### config.mk
export PLATFORM = asap7
export DESIGN_NAME = button_debouncer_flat
export DESIGN_NICKNAME = d
export VERILOG_FILES = /design/src/rtl/button_debouncer_if.sv /design/src/rtl/button_debouncer.sv /design/src/flat_wrapper.sv
export SDC_FILE = /design/constraint.sdc
export NUM_CORES = 1
export LEC_CHECK = 0
export ABC_AREA = 0
export BUFFER_PORTS_ARGS = -buffer_cell BUFx2_ASAP7_75t_R
export CORE_MARGIN = 1
export CORE_UTILIZATION = 59
export CORNER = TC
export DETAILED_ROUTE_END_ITERATION = 6
export GPL_TIMING_DRIVEN = 0
export PLACE_DENSITY = 0.8
export SYNTH_ARGS = -nofsm -noshare
export SYNTH_HDL_FRONTEND = slang
export SYNTH_SLANG_ARGS = --single-unit
### constraint.sdc
# times in ps, capacitances in fF
create_clock -name clk -period 285 [get_ports clk]
set_input_delay 42.75 -clock clk [delete_from_list [all_inputs] [get_ports clk]]
set_output_delay 42.75 -clock clk [all_outputs]
set_load 5 [all_outputs]
### src/rtl/button_debouncer_if.sv
// Signal bundle between a raw board pin and the debouncer.
// dbg_state exposes the debouncer FSM state for checkers.
interface button_debouncer_if;
  logic       btn_in;
  logic       db_out;
  logic       rise_pulse;
  logic       fall_pulse;
  logic       toggle_out;
  logic [1:0] dbg_state;

  // master drives the raw pin and observes results; slave is the debouncer.
  modport master (
    output btn_in,
    input  db_out, rise_pulse, fall_pulse, toggle_out, dbg_state
  );
  modport slave (
    input  btn_in,
    output db_out, rise_pulse, fall_pulse, toggle_out, dbg_state
  );
endinterface

### src/rtl/button_debouncer.sv
// Synchroniser plus counter-qualified debounce FSM with registered level and edge pulses.
// Define DEBOUNCER_TOGGLE_EN to build the press-toggle flop behind toggle_out.
module button_debouncer #(
  parameter int unsigned STABLE_CYCLES = 500000,
  parameter int unsigned SYNC_STAGES   = 2,
  parameter logic        RESET_LEVEL   = 1'b0
) (
  input logic               clk,
  input logic               rst,
  button_debouncer_if.slave bus
);

  localparam int unsigned CNT_W = (STABLE_CYCLES > 1) ? $clog2(STABLE_CYCLES) : 1;
  localparam logic [CNT_W-1:0] CNT_MAX  = CNT_W'(STABLE_CYCLES - 1);
  localparam logic [CNT_W-1:0] CNT_ONE  = CNT_W'(1);
  localparam logic [CNT_W-1:0] CNT_ZERO = '0;

  typedef enum logic [1:0] {
    STABLE_LO = 2'd0,
    WAIT_HI   = 2'd1,
    STABLE_HI = 2'd2,
    WAIT_LO   = 2'd3
  } state_t;

  localparam state_t RESET_STATE = RESET_LEVEL ? STABLE_HI : STABLE_LO;

  logic [SYNC_STAGES-1:0] sync_q, sync_d;
  state_t                 state_q, state_d;
  logic [CNT_W-1:0]       cnt_q, cnt_d;
  logic                   db_q, db_d;
  logic                   rise_q, rise_d;
  logic                   fall_q, fall_d;
  logic                   s;

  assign s = sync_q[SYNC_STAGES-1];

  always_comb begin
    sync_d  = {sync_q[SYNC_STAGES-2:0], bus.btn_in};
    state_d = state_q;
    cnt_d   = cnt_q;
    db_d    = db_q;
    rise_d  = 1'b0;
    fall_d  = 1'b0;
    case (state_q)
      STABLE_LO: begin
        if (s) begin
          state_d = WAIT_HI;
          cnt_d   = CNT_ONE;
        end else begin
          cnt_d   = CNT_ZERO;
        end
      end
      WAIT_HI: begin
        // Any reversion of s restarts qualification from zero.
        if (!s) begin
          state_d = STABLE_LO;
          cnt_d   = CNT_ZERO;
        end else if (cnt_q == CNT_MAX) begin
          state_d = STABLE_HI;
          db_d    = 1'b1;
          rise_d  = 1'b1;
          cnt_d   = CNT_ZERO;
        end else begin
          cnt_d   = cnt_q + CNT_ONE;
        end
      end
      STABLE_HI: begin
        if (!s) begin
          state_d = WAIT_LO;
          cnt_d   = CNT_ONE;
        end else begin
          cnt_d   = CNT_ZERO;
        end
      end
      WAIT_LO: begin
        if (s) begin
          state_d = STABLE_HI;
          cnt_d   = CNT_ZERO;
        end else if (cnt_q == CNT_MAX) begin
          state_d = STABLE_LO;
          db_d    = 1'b0;
          fall_d  = 1'b1;
          cnt_d   = CNT_ZERO;
        end else begin
          cnt_d   = cnt_q + CNT_ONE;
        end
      end
      default: begin
        state_d = RESET_STATE;
        cnt_d   = CNT_ZERO;
      end
    endcase
  end

  always_ff @(posedge clk or posedge rst) begin
    if (rst) begin
      sync_q  <= {SYNC_STAGES{RESET_LEVEL}};
      state_q <= RESET_STATE;
      cnt_q   <= CNT_ZERO;
      db_q    <= RESET_LEVEL;
      rise_q  <= 1'b0;
      fall_q  <= 1'b0;
    end else begin
      sync_q  <= sync_d;
      state_q <= state_d;
      cnt_q   <= cnt_d;
      db_q    <= db_d;
      rise_q  <= rise_d;
      fall_q  <= fall_d;
    end
  end

  assign bus.db_out     = db_q;
  assign bus.rise_pulse = rise_q;
  assign bus.fall_pulse = fall_q;
  assign bus.dbg_state  = state_q;

`ifdef DEBOUNCER_TOGGLE_EN
  logic toggle_q, toggle_d;

  // Flips on the edge after the registered rise pulse.
  always_comb begin
    toggle_d = toggle_q ^ rise_q;
  end

  always_ff @(posedge clk or posedge rst) begin
    if (rst) begin
      toggle_q <= 1'b0;
    end else begin
      toggle_q <= toggle_d;
    end
  end

  assign bus.toggle_out = toggle_q;
`else
  assign bus.toggle_out = 1'b0;
`endif

endmodule

### src/flat_wrapper.sv
// flat-port wrapper written by rule: the top's interface ports become plain ports
module button_debouncer_flat 
#(
  parameter int unsigned STABLE_CYCLES = 500000,
  parameter int unsigned SYNC_STAGES   = 2,
  parameter logic        RESET_LEVEL   = 1'b0
)
  (clk, rst, bus_btn_in, bus_db_out, bus_rise_pulse, bus_fall_pulse, bus_toggle_out, bus_dbg_state);
  button_debouncer_if bus_i ();
  input logic clk;
  input logic rst;
  input wire logic [$bits(bus_i.btn_in)-1:0] bus_btn_in;
  output wire logic [$bits(bus_i.db_out)-1:0] bus_db_out;
  output wire logic [$bits(bus_i.rise_pulse)-1:0] bus_rise_pulse;
  output wire logic [$bits(bus_i.fall_pulse)-1:0] bus_fall_pulse;
  output wire logic [$bits(bus_i.toggle_out)-1:0] bus_toggle_out;
  output wire logic [$bits(bus_i.dbg_state)-1:0] bus_dbg_state;
  assign bus_i.btn_in = bus_btn_in;
  assign bus_db_out = bus_i.db_out;
  assign bus_rise_pulse = bus_i.rise_pulse;
  assign bus_fall_pulse = bus_i.fall_pulse;
  assign bus_toggle_out = bus_i.toggle_out;
  assign bus_dbg_state = bus_i.dbg_state;
  button_debouncer #(.STABLE_CYCLES(STABLE_CYCLES), .SYNC_STAGES(SYNC_STAGES), .RESET_LEVEL(RESET_LEVEL)) u_core (.clk(clk), .rst(rst), .bus(bus_i));
endmodule
==> results.json, run 1 <==
{
  "outcome": "finished clean",
  "dp.cells": 195,
  "critPathKind": "flip-flop to flip-flop",
  "htreeDepth": 1,
  "tritoncts": "done",
  "setup_viol": 0,
  "synthSimpleGateAreaFrac": 0.2771,
  "leakage_nw": 15.82,
  "grt_max_degree": 27,
  "drtPass1Iterations": 3,
  "post_drt_wl_per_cell_um": 1.411,
  "yosysTopAreaCellShare": 0.5188,
  "multi_input_area_um2": 7.932,
  "arrival_ps": 317,
  "synth_comb_area_leader": "simple AND/OR/NAND/NOR gates",
  "num_antenna_cells": 0,
  "yosys.area_share.adder": 0,
  "num_vias": 1240,
  "cp_data_required_time_ps": 320,
  "path_clk_slew_ps": 40,
  "final_util": 0.7558,
  "start_util": 0.6265,
  "max_slew_margin": 0.3247,
  "synthToLayoutAreaGrowth_pct": 20.64,
  "drc": 0,
  "power_density_nw_per_um2": 5130,
  "skew_ps": 4.752,
  "avgSynthCellArea_um2": 0.1545,
  "core_um2": 30.33,
  "chipHeight_um": 7.674,
  "layout.nets": 174,
  "clk_path_buf_depth": 2,
  "synth_compound_area_frac": 0.1067,
  "die_area_um2": 58.89,
  "period_share": 0.9898,
  "drive_above_1_share": 0.2899,
  "fmaxAchievable_mhz": 3545,
  "rows": 20,
  "grt_pass1_vias": 1160,
  "crit_path_end_kind": "flip-flop",
  "ys_types": 25,
  "cts_root_buffer": "BUFx2",
  "antenna_left": 0,
  "clock_latency_ps": 50,
  "routed_wl_um": 295,
  "max_stage_delay_ps": 70,
  "maxCapViolations": 0,
  "syn_area_um2": 19.00,
  "synth.most_common_cell": "DFFASRHQNx1",
  "slew_viol_final": 0,
  "drtIter0Drc": 50,
  "synth_xor_area_frac": 0.03377,
  "synthFlopType": "DFFASRHQNx1",
  "synth_warnings": 1,
  "numCtsBuffers": 3,
  "track_usage": 0.06350,
  "path_buf_inv": 1,
  "dieWidth_um": 7.674,
  "tightest_slew_ps": 216.1,
  "ys_ff_latch": 26,
  "fin_crit_ps": 282.1,
  "avgViaCountPerCell": 5.933,
  "slowest_stage": "DFFASRHQNx1",
  "io_pins": 9,
  "seq_area_um2": 9.856,
  "async_reset_ff_frac": 1.000,
  "overflow": 0,
  "final_cells": 209,
  "clock-sinks": 26,
  "netlist_instances": 123,
  "crit_chain": "OR5x1, BUFx6f, OR4x2, XOR2x2, AND2x2",
  "yosys-top-cells-area": "DFFASRHQNx1, AND3x1, NAND2x1",
  "hold_path_class": "primary input to flip-flop",
  "critPathMaxFanout": 8,
  "port_buffers": 7,
  "start_kind": "flip-flop",
  "dp.final_hpwl_um": 205.5,
  "gp_congestion": 0.4874,
  "path_delay_family": "simple AND/OR/NAND/NOR gates",
  "hold_viol_final": 0,
  "seq_area_frac_synth": 0.5188,
  "synthTopCellsByCount": "DFFASRHQNx1, INVx1, AND3x1",
  "grt_first_pass_wirelength_um": 487,
  "synth_area_leader_cell": "DFFASRHQNx1",
  "vdd_drop_max_uv": 3579,
  "fill_cells": 157
}
[per-stage QoR]
stage	cell area, um2	hold slack, ps	TNS (ps)	power [W]	worst slack (ps)
after floorplan	20.09	32.37	0	0.00007583	11.24
after global placement	21.77	47.64	-4.607	0.00007739	-2.599
after detailed placement	21.77	48.35	-5.104	0.00007756	-2.605
after CTS	22.32	2.357	0	0.0001176	4.260
after global routing	22.92	16.90	-1.951	0.0001224	-1.951
final	22.92	19.10	0	0.0001176	2.900
[power breakdown]
part	switching (W)	internal, W
registers	0.000000919	0.0000628
logic	0.00000881	0.00000443
clock network	0.0000296	0.0000111
[cell usage in the layout, fill, tap and decap left out, drive strengths merged]
cell type	instances
OR4	8
NOR2	3
TIEHI	26
AND3	13
AND2	4
OR2	3
BUF	26
XOR2	4
OA21	3
DFFASRHQN	26
OR3	8
OAI21	6
OA211	4
AO21	1
INV	15
OR5	4
NOR3	2
TIELO	1
AO31	2
NAND2	10
[worst min-delay path, delay by kind of cell]
kind | cells | cell delay, ps
buffers and inverters | 3 | 49
[cell families (layout without fill, tap and decap cells)]
kind of cell / count (synthesis) / after routing
xor gates and xnor gates: 4 / 4
AOI/OAI and AO/OA: 16 / 16
DFF: 26 / 26
and+or+nand+nor: 55 / 55
buffers and inverters: 20 / 41
other: 2 / 27
[repair_timing]
item	in CTS	in global routing
hold buffers	1	1
hold endpoints to repair	1	1
endpoints found under the setup margin	8	1
setup buffers	3	6
pin swaps	1	3
resized for setup	0	0
[area by class of cell]
type / count / area share
buffer: 5 / 0.02036
tap: 40 / 0.05089
clock buffer: 3 / 0.009542
inverter: 15 / 0.02863
sequential: 26 / 0.4300
multi-input combinational: 75 / 0.3461
timing repair buffer: 18 / 0.06298
tie: 27 / 0.05153
[worst paths after layout]
check,start,slack (ps),end,cells after the start
max reg2reg,u_core.cnt_q[0]$_DFF_PP0_,3,u_core.cnt_q[12]$_DFF_PP0_,5
max,u_core.cnt_q[0]$_DFF_PP0_,3,u_core.cnt_q[12]$_DFF_PP0_,5
max in group asynchronous,rst,207,u_core.cnt_q[4]$_DFF_PP0_,2
min reg2reg,u_core.sync_q[0]$_DFF_PP0_,46,u_core.sync_q[1]$_DFF_PP0_,1
min in group asynchronous,rst,42,u_core.bus.dbg_state[1]$_DFFE_PP0P_,2
min,bus_btn_in,19,u_core.sync_q[0]$_DFF_PP0_,3
[layer usage]
metal / GRT usage / routed length [um]
M7: 0 / 0
M6: 0 / 0
M5: 0.02525 / 8
M4: 0.01625 / 20
M3: 0.1270 / 152
M2: 0.1435 / 112
[flip-flops by register name (all words and copies together) (netlist names)]
signal and cells:
u_core.cnt_q 19, u_core.bus.dbg_state 2, u_core.sync_q 2, u_core.bus.db_out 1, u_core.bus.fall_pulse 1, u_core.bus.rise_pulse 1
Power figures use the tool's default switching activity.
==> run 2: changes to the inputs <==
Settings changed: CORE_ASPECT_RATIO set to 1.4, CORE_MARGIN 1 to 1.2.
==> run 2 against run 1 <==
  * Register-to-register slack about the same
  * Clock-buffer cell count increased by 1
  * Worst setup slack improved by 0.30 ps
  * Final cell count increased by 2.4%
  * Via count decreased by 0.16%
  * First-iteration DRC count decreased by 36%
  * Clock skew increased by 0.70 ps
  * Sequential share of layout area decreased by 0.11 points
  * Combinational power decreased by 4%
  * Die area increased by 11%
==> results.json, run 2 (same netlist as run 1, synthesis figures left out) <==
{
  "outcome": "finished clean",
  "synthToLayoutAreaGrowth_pct": 20.95,
  "grt_max_degree": 27,
  "drive_above_1_share": 0.2771,
  "path_buf_inv": 1,
  "critPathMaxFanout": 10,
  "chipHeight_um": 9.113,
  "htreeDepth": 1,
  "wl_m3_um": 162,
  "overflow": 0,
  "grt_pass1_vias": 1187,
  "numCtsBuffers": 3,
  "route.m4.wl_um": 20,
  "post_drt_wl_per_cell_um": 1.350,
  "setup_viol": 0,
  "fmaxAchievable_mhz": 3549,
  "power_w": 0.0001310,
  "crit_path_end_kind": "flip-flop",
  "start_kind": "flip-flop",
  "max_slew_margin": 0.3397,
  "place_area_um2": 22.00,
  "skew_ps": 5.447,
  "path_depth": 5,
  "rows": 24,
  "fin_crit_ps": 281.8,
  "io_pins": 9,
  "antenna_left": 0,
  "endpoint": "u_core.cnt_q[12]$_DFF_PP0_",
  "path_delay_family": "simple AND/OR/NAND/NOR gates",
  "num_vias": 1238,
  "path_clk_slew_ps": 41,
  "crit_chain": "OR5x1, BUFx6f, OR4x2, XOR2x2, AND2x2",
  "layout.nets": 170,
  "slew_viol_final": 0,
  "core_um2": 30.79,
  "final_cell_mix": "DFFASRHQNx1, TIEHIx1, INVx1",
  "start_util": 0.6170,
  "largest_reg_flops": 19,
  "fill_cells": 173,
  "port_buffers": 7,
  "maxCapViolations": 0,
  "hold_viol_final": 0,
  "max_flop_register": "u_core.cnt_q",
  "leakage_nw": 15.27,
  "routed_wl_um": 289,
  "cts_resized": 0,
  "drtIter0Drc": 32,
  "period_share": 0.9888,
  "slowest_stage": "DFFASRHQNx1",
  "track_usage": 0.06222,
  "wirelength_m2_um": 98,
  "final_util": 0.7462,
  "r2r-start": "u_core.cnt_q[3]$_DFF_PP0_",
  "max_stage_delay_ps": 69,
  "power_density_nw_per_um2": 5699,
  "fin_area_um2": 22.98,
  "r2r-end": "u_core.cnt_q[12]$_DFF_PP0_",
  "arrival_ps": 319,
  "holdWs_ps": 18.36,
  "num_antenna_cells": 0,
  "clock-sinks": 26,
  "die_area_um2": 65.57,
  "drtPass1Iterations": 3,
  "reg2reg_depth": 5,
  "hold_path_class": "primary input to flip-flop",
  "clock_latency_ps": 52,
  "vdd_drop_max_uv": 2183,
  "critPathKind": "flip-flop to flip-flop",
  "tritoncts": "done",
  "tightest_slew_ps": 211.3,
  "crit_start": "u_core.cnt_q[3]$_DFF_PP0_",
  "drc": 0,
  "clk_path_buf_depth": 2,
  "cp_data_required_time_ps": 322,
  "gp_congestion": 0.4850,
  "cts_root_buffer": "BUFx2",
  "avgViaCountPerCell": 5.785,
  "grt_first_pass_wirelength_um": 507,
  "dp.cells": 203,
  "final_cells": 214,
  "highest_layer": "M5",
  "rsz0062_at_grt": "no",
  "dp.final_hpwl_um": 211.3,
  "dieWidth_um": 7.195,
  "r2r_slack_ps": 3
}
==> run 2: changes by cell type in the layout (fill, tap and decap cells not counted), sizes merged <==
cell / previous run / this run
BUF: 26 / 23
==> run 2: worst reg2reg max path, stage by stage, from the launching register on <==
cell and delay [ps]:
DFFASRHQNx1 69, OR5x1 57, BUFx6f 27, OR4x2 57, XOR2x2 39, AND2x2 19
==> run 2: layout make-up <==
| cell class | count | area, um2 | share of cell area |
|---|---|---|---|
| Tie cell | 27 | 1.181 | 0.05140 |
| Multi-Input combinational cell | 75 | 7.932 | 0.3452 |
| Tap cell | 48 | 1.400 | 0.06091 |
| Clock buffer | 4 | 0.3937 | 0.01713 |
| Buffer | 5 | 0.4666 | 0.02030 |
| Inverter | 15 | 0.6561 | 0.02855 |
| Sequential cell | 26 | 9.856 | 0.4289 |
| Timing Repair Buffer | 14 | 1.094 | 0.04759 |
==> run 2: how the worst min path moves through the flow <==
| stage | to | cells past startpoint | slack, ps | startpoint |
|---|---|---|---|---|
| after CTS | u_core.sync_q[0]$_DFF_PP0_ | 3 | 17 | bus_btn_in |
| final | u_core.sync_q[0]$_DFF_PP0_ | 3 | 18 | bus_btn_in |
| after floorplan | u_core.sync_q[0]$_DFF_PP0_ | 0 | 32 | bus_btn_in |
| after global routing | u_core.sync_q[0]$_DFF_PP0_ | 3 | 16 | bus_btn_in |
| after detailed placement | u_core.sync_q[0]$_DFF_PP0_ | 1 | 48 | bus_btn_in |
| after global placement | u_core.sync_q[1]$_DFF_PP0_ | 1 | 48 | u_core.sync_q[0]$_DFF_PP0_ |
==> run 2: power by group <==
part	total [W]	internal, W	switching [W]
clock	0.0000546	0.0000227	0.0000319
combinational	0.0000128	0.00000417	0.00000860
sequential	0.0000636	0.0000627	0.000000866
total	0.000131	0.0000896	0.0000413
==> run 2: through the flow <==
stage | setup TNS, ps | worst slack (ps)
2_1_floorplan | 0 | 11.24
3_3_place_gp | -4.081 | -2.097
3_5_place_dp | -1.747 | -1.598
4_1_cts | 0 | 4.768
5_1_grt | 0 | 0.7822
6_report | 0 | 3.203
==> run 2: what timing repair did <==
item / in CTS / in global routing
setup buffers: 4 / 1
endpoints found under the setup margin: 4 / 1
endpoints found under the hold margin: 1 / 0
hold buffers: 2 / 0
==> run 2: layer usage <==
| layer | vias up | global-route usage |
|---|---|---|
| M7 | - | 0 |
| M6 | 0 | 0 |
| M4 | 13 | 0.01163 |
| M5 | 0 | 0.03117 |
| M2 | 687 | 0.1257 |
| M3 | 60 | 0.1333 |
| M1 | 478 | - |
==> run 3: changes to the inputs <==
Settings changed: CORE_MARGIN 1.2 to 1, PLACE_DENSITY 0.8 to not set, PLACE_DENSITY_LB_ADDON set to 0.25.
Clock period 285 ps to 280 ps, I/O delays scaled along.
==> run 3 against run 2 <==
  * Sequential power grew 2%
  * First-iteration DRC count grew 19%
  * Global-route usage grew 0.40 points
  * Worst setup slack lost 2.4 ps
  * Register-to-register slack lost 2 ps
  * Combinational power grew 3%
  * Wire length grew 3.1%
  * Clock-buffer cell count is the same
  * Final area grew 1.1%
  * Critical path type unchanged
==> results.json, run 3 (same netlist as run 1, synthesis figures left out) <==
{
  "leakage_nw": 15.89,
  "critPathKind": "flip-flop to flip-flop",
  "routed_wl_um": 298,
  "rsz0062_at_grt": "yes",
  "maxCapViolations": 0,
  "grt_max_degree": 27,
  "rows": 24,
  "tightest_slew_ps": 214.0,
  "chipHeight_um": 8.713,
  "skew_ps": 4.934,
  "gp_congestion": 0.4953,
  "clk_path_buf_depth": 2,
  "crit_path_end_kind": "flip-flop",
  "port_buffers": 7,
  "slew_viol_final": 0,
  "num_antenna_cells": 0,
  "dp.final_hpwl_um": 219.8,
  "drtIter0Drc": 38,
  "drive_above_1_share": 0.2899,
  "hold_viol_final": 0,
  "period_share": 0.9971,
  "io_pins": 9,
  "largest_reg_flops": 19,
  "outcome": "finished clean",
  "max_slew_margin": 0.3313,
  "final_cells": 217,
  "antenna_left": 0,
  "start_kind": "flip-flop",
  "htreeDepth": 1,
  "start_util": 0.6170,
  "critPathMaxFanout": 8,
  "holdWs_ps": 19.15,
  "drtPass1Iterations": 2,
  "cts_root_buffer": "BUFx2",
  "max_flop_register": "u_core.cnt_q",
  "die_area_um2": 59.20,
  "hold_path_class": "primary input to flip-flop",
  "synthToLayoutAreaGrowth_pct": 22.33,
  "overflow": 0,
  "tritoncts": "done",
  "post_drt_wl_per_cell_um": 1.373,
  "clock-sinks": 26,
  "avgViaCountPerCell": 5.853,
  "fin_crit_ps": 279.2,
  "num_vias": 1270,
  "vdd_drop_max_uv": 2753,
  "arrival_ps": 328,
  "fmaxAchievable_mhz": 3582,
  "drc": 0,
  "clock_latency_ps": 50,
  "track_usage": 0.06625,
  "setup_viol": 0,
  "numCtsBuffers": 3,
  "dp.cells": 203,
  "layout.nets": 173,
  "power_density_nw_per_um2": 5684,
  "final_cell_mix": "DFFASRHQNx1, TIEHIx1, INVx1",
  "cp_data_required_time_ps": 329,
  "fill_cells": 151,
  "path_clk_slew_ps": 41,
  "finalSetupTns_ps": 0,
  "grt_first_pass_wirelength_um": 506,
  "dieWidth_um": 6.795,
  "core_um2": 30.79,
  "grt_pass1_vias": 1206
}
==> run 3: path summary, 6_finish.rpt <==
check,start,to,slack [ps],cells past startpoint
setup / recovery,u_core.cnt_q[0]$_DFF_PP0_,u_core.cnt_q[18]$_DFF_PP0_,0.8,5
hold / removal,bus_btn_in,u_core.sync_q[0]$_DFF_PP0_,19,3
setup reg to reg,u_core.cnt_q[0]$_DFF_PP0_,u_core.cnt_q[18]$_DFF_PP0_,0.8,5
hold reg to reg,u_core.sync_q[0]$_DFF_PP0_,u_core.sync_q[1]$_DFF_PP0_,46,1
max in group asynchronous,rst,u_core.cnt_q[11]$_DFF_PP0_,202,2
min in group asynchronous,rst,u_core.sync_q[0]$_DFF_PP0_,38,2
==> run 3: power breakdown <==
group,internal [W],switching [W],total (W)
logic,0.00000425,0.00000891,0.0000132
registers,0.0000639,0.000000863,0.0000647
clock network,0.0000231,0.0000311,0.0000542
==> run 3: area by class of cell <==
type | count | area (um2) | share of cell area
sequential | 26 | 9.856 | 0.4241
multi-input combinational | 75 | 7.932 | 0.3413
tie | 27 | 1.181 | 0.05082
buffer | 5 | 0.4666 | 0.02008
inverter | 15 | 0.6561 | 0.02823
timing repair buffer | 17 | 1.356 | 0.05834
tap | 48 | 1.400 | 0.06023
clock buffer | 4 | 0.3937 | 0.01694
==> run 3: timing repair <==
item | CTS | global route
resized for setup | 0 | 0
hold buffers | 1 | 1
endpoints found under the hold margin | 1 | 1
pin swaps | 0 | 3
setup buffers | 5 | 3
setup endpoints to repair | 13 | 5
==> run 3: layer usage <==
metal  wire, um  GRT usage
M3          169     0.1414
M4           22   0.009665
M5            9    0.02162
M6            0          0
M2           96     0.1482
M7            0          0
==> run 3: worst max-delay path: stages (launching register included) <==
cell,delay [ps]
DFFASRHQNx1,68
OR5x1,57
BUFx6f,25
OR4x2,56
OR5x1,50
AND3x2,21
==> run 3: metrics by stage <==
step | instance area (um2) | power, W | worst slack (ps) | utilization
after global placement | 22.00 | 0.00007868 | -6.767 | 0.7145
after detailed placement | 22.00 | 0.00007884 | -9.420 | 0.7145
after floorplan | 20.09 | 0.00007718 | 6.245 | -
after global routing | 23.24 | 0.0001351 | -5.414 | 0.7547
final | 23.24 | 0.0001321 | 0.8063 | 0.7547
after CTS | 22.91 | 0.0001318 | 0.2465 | 0.7438
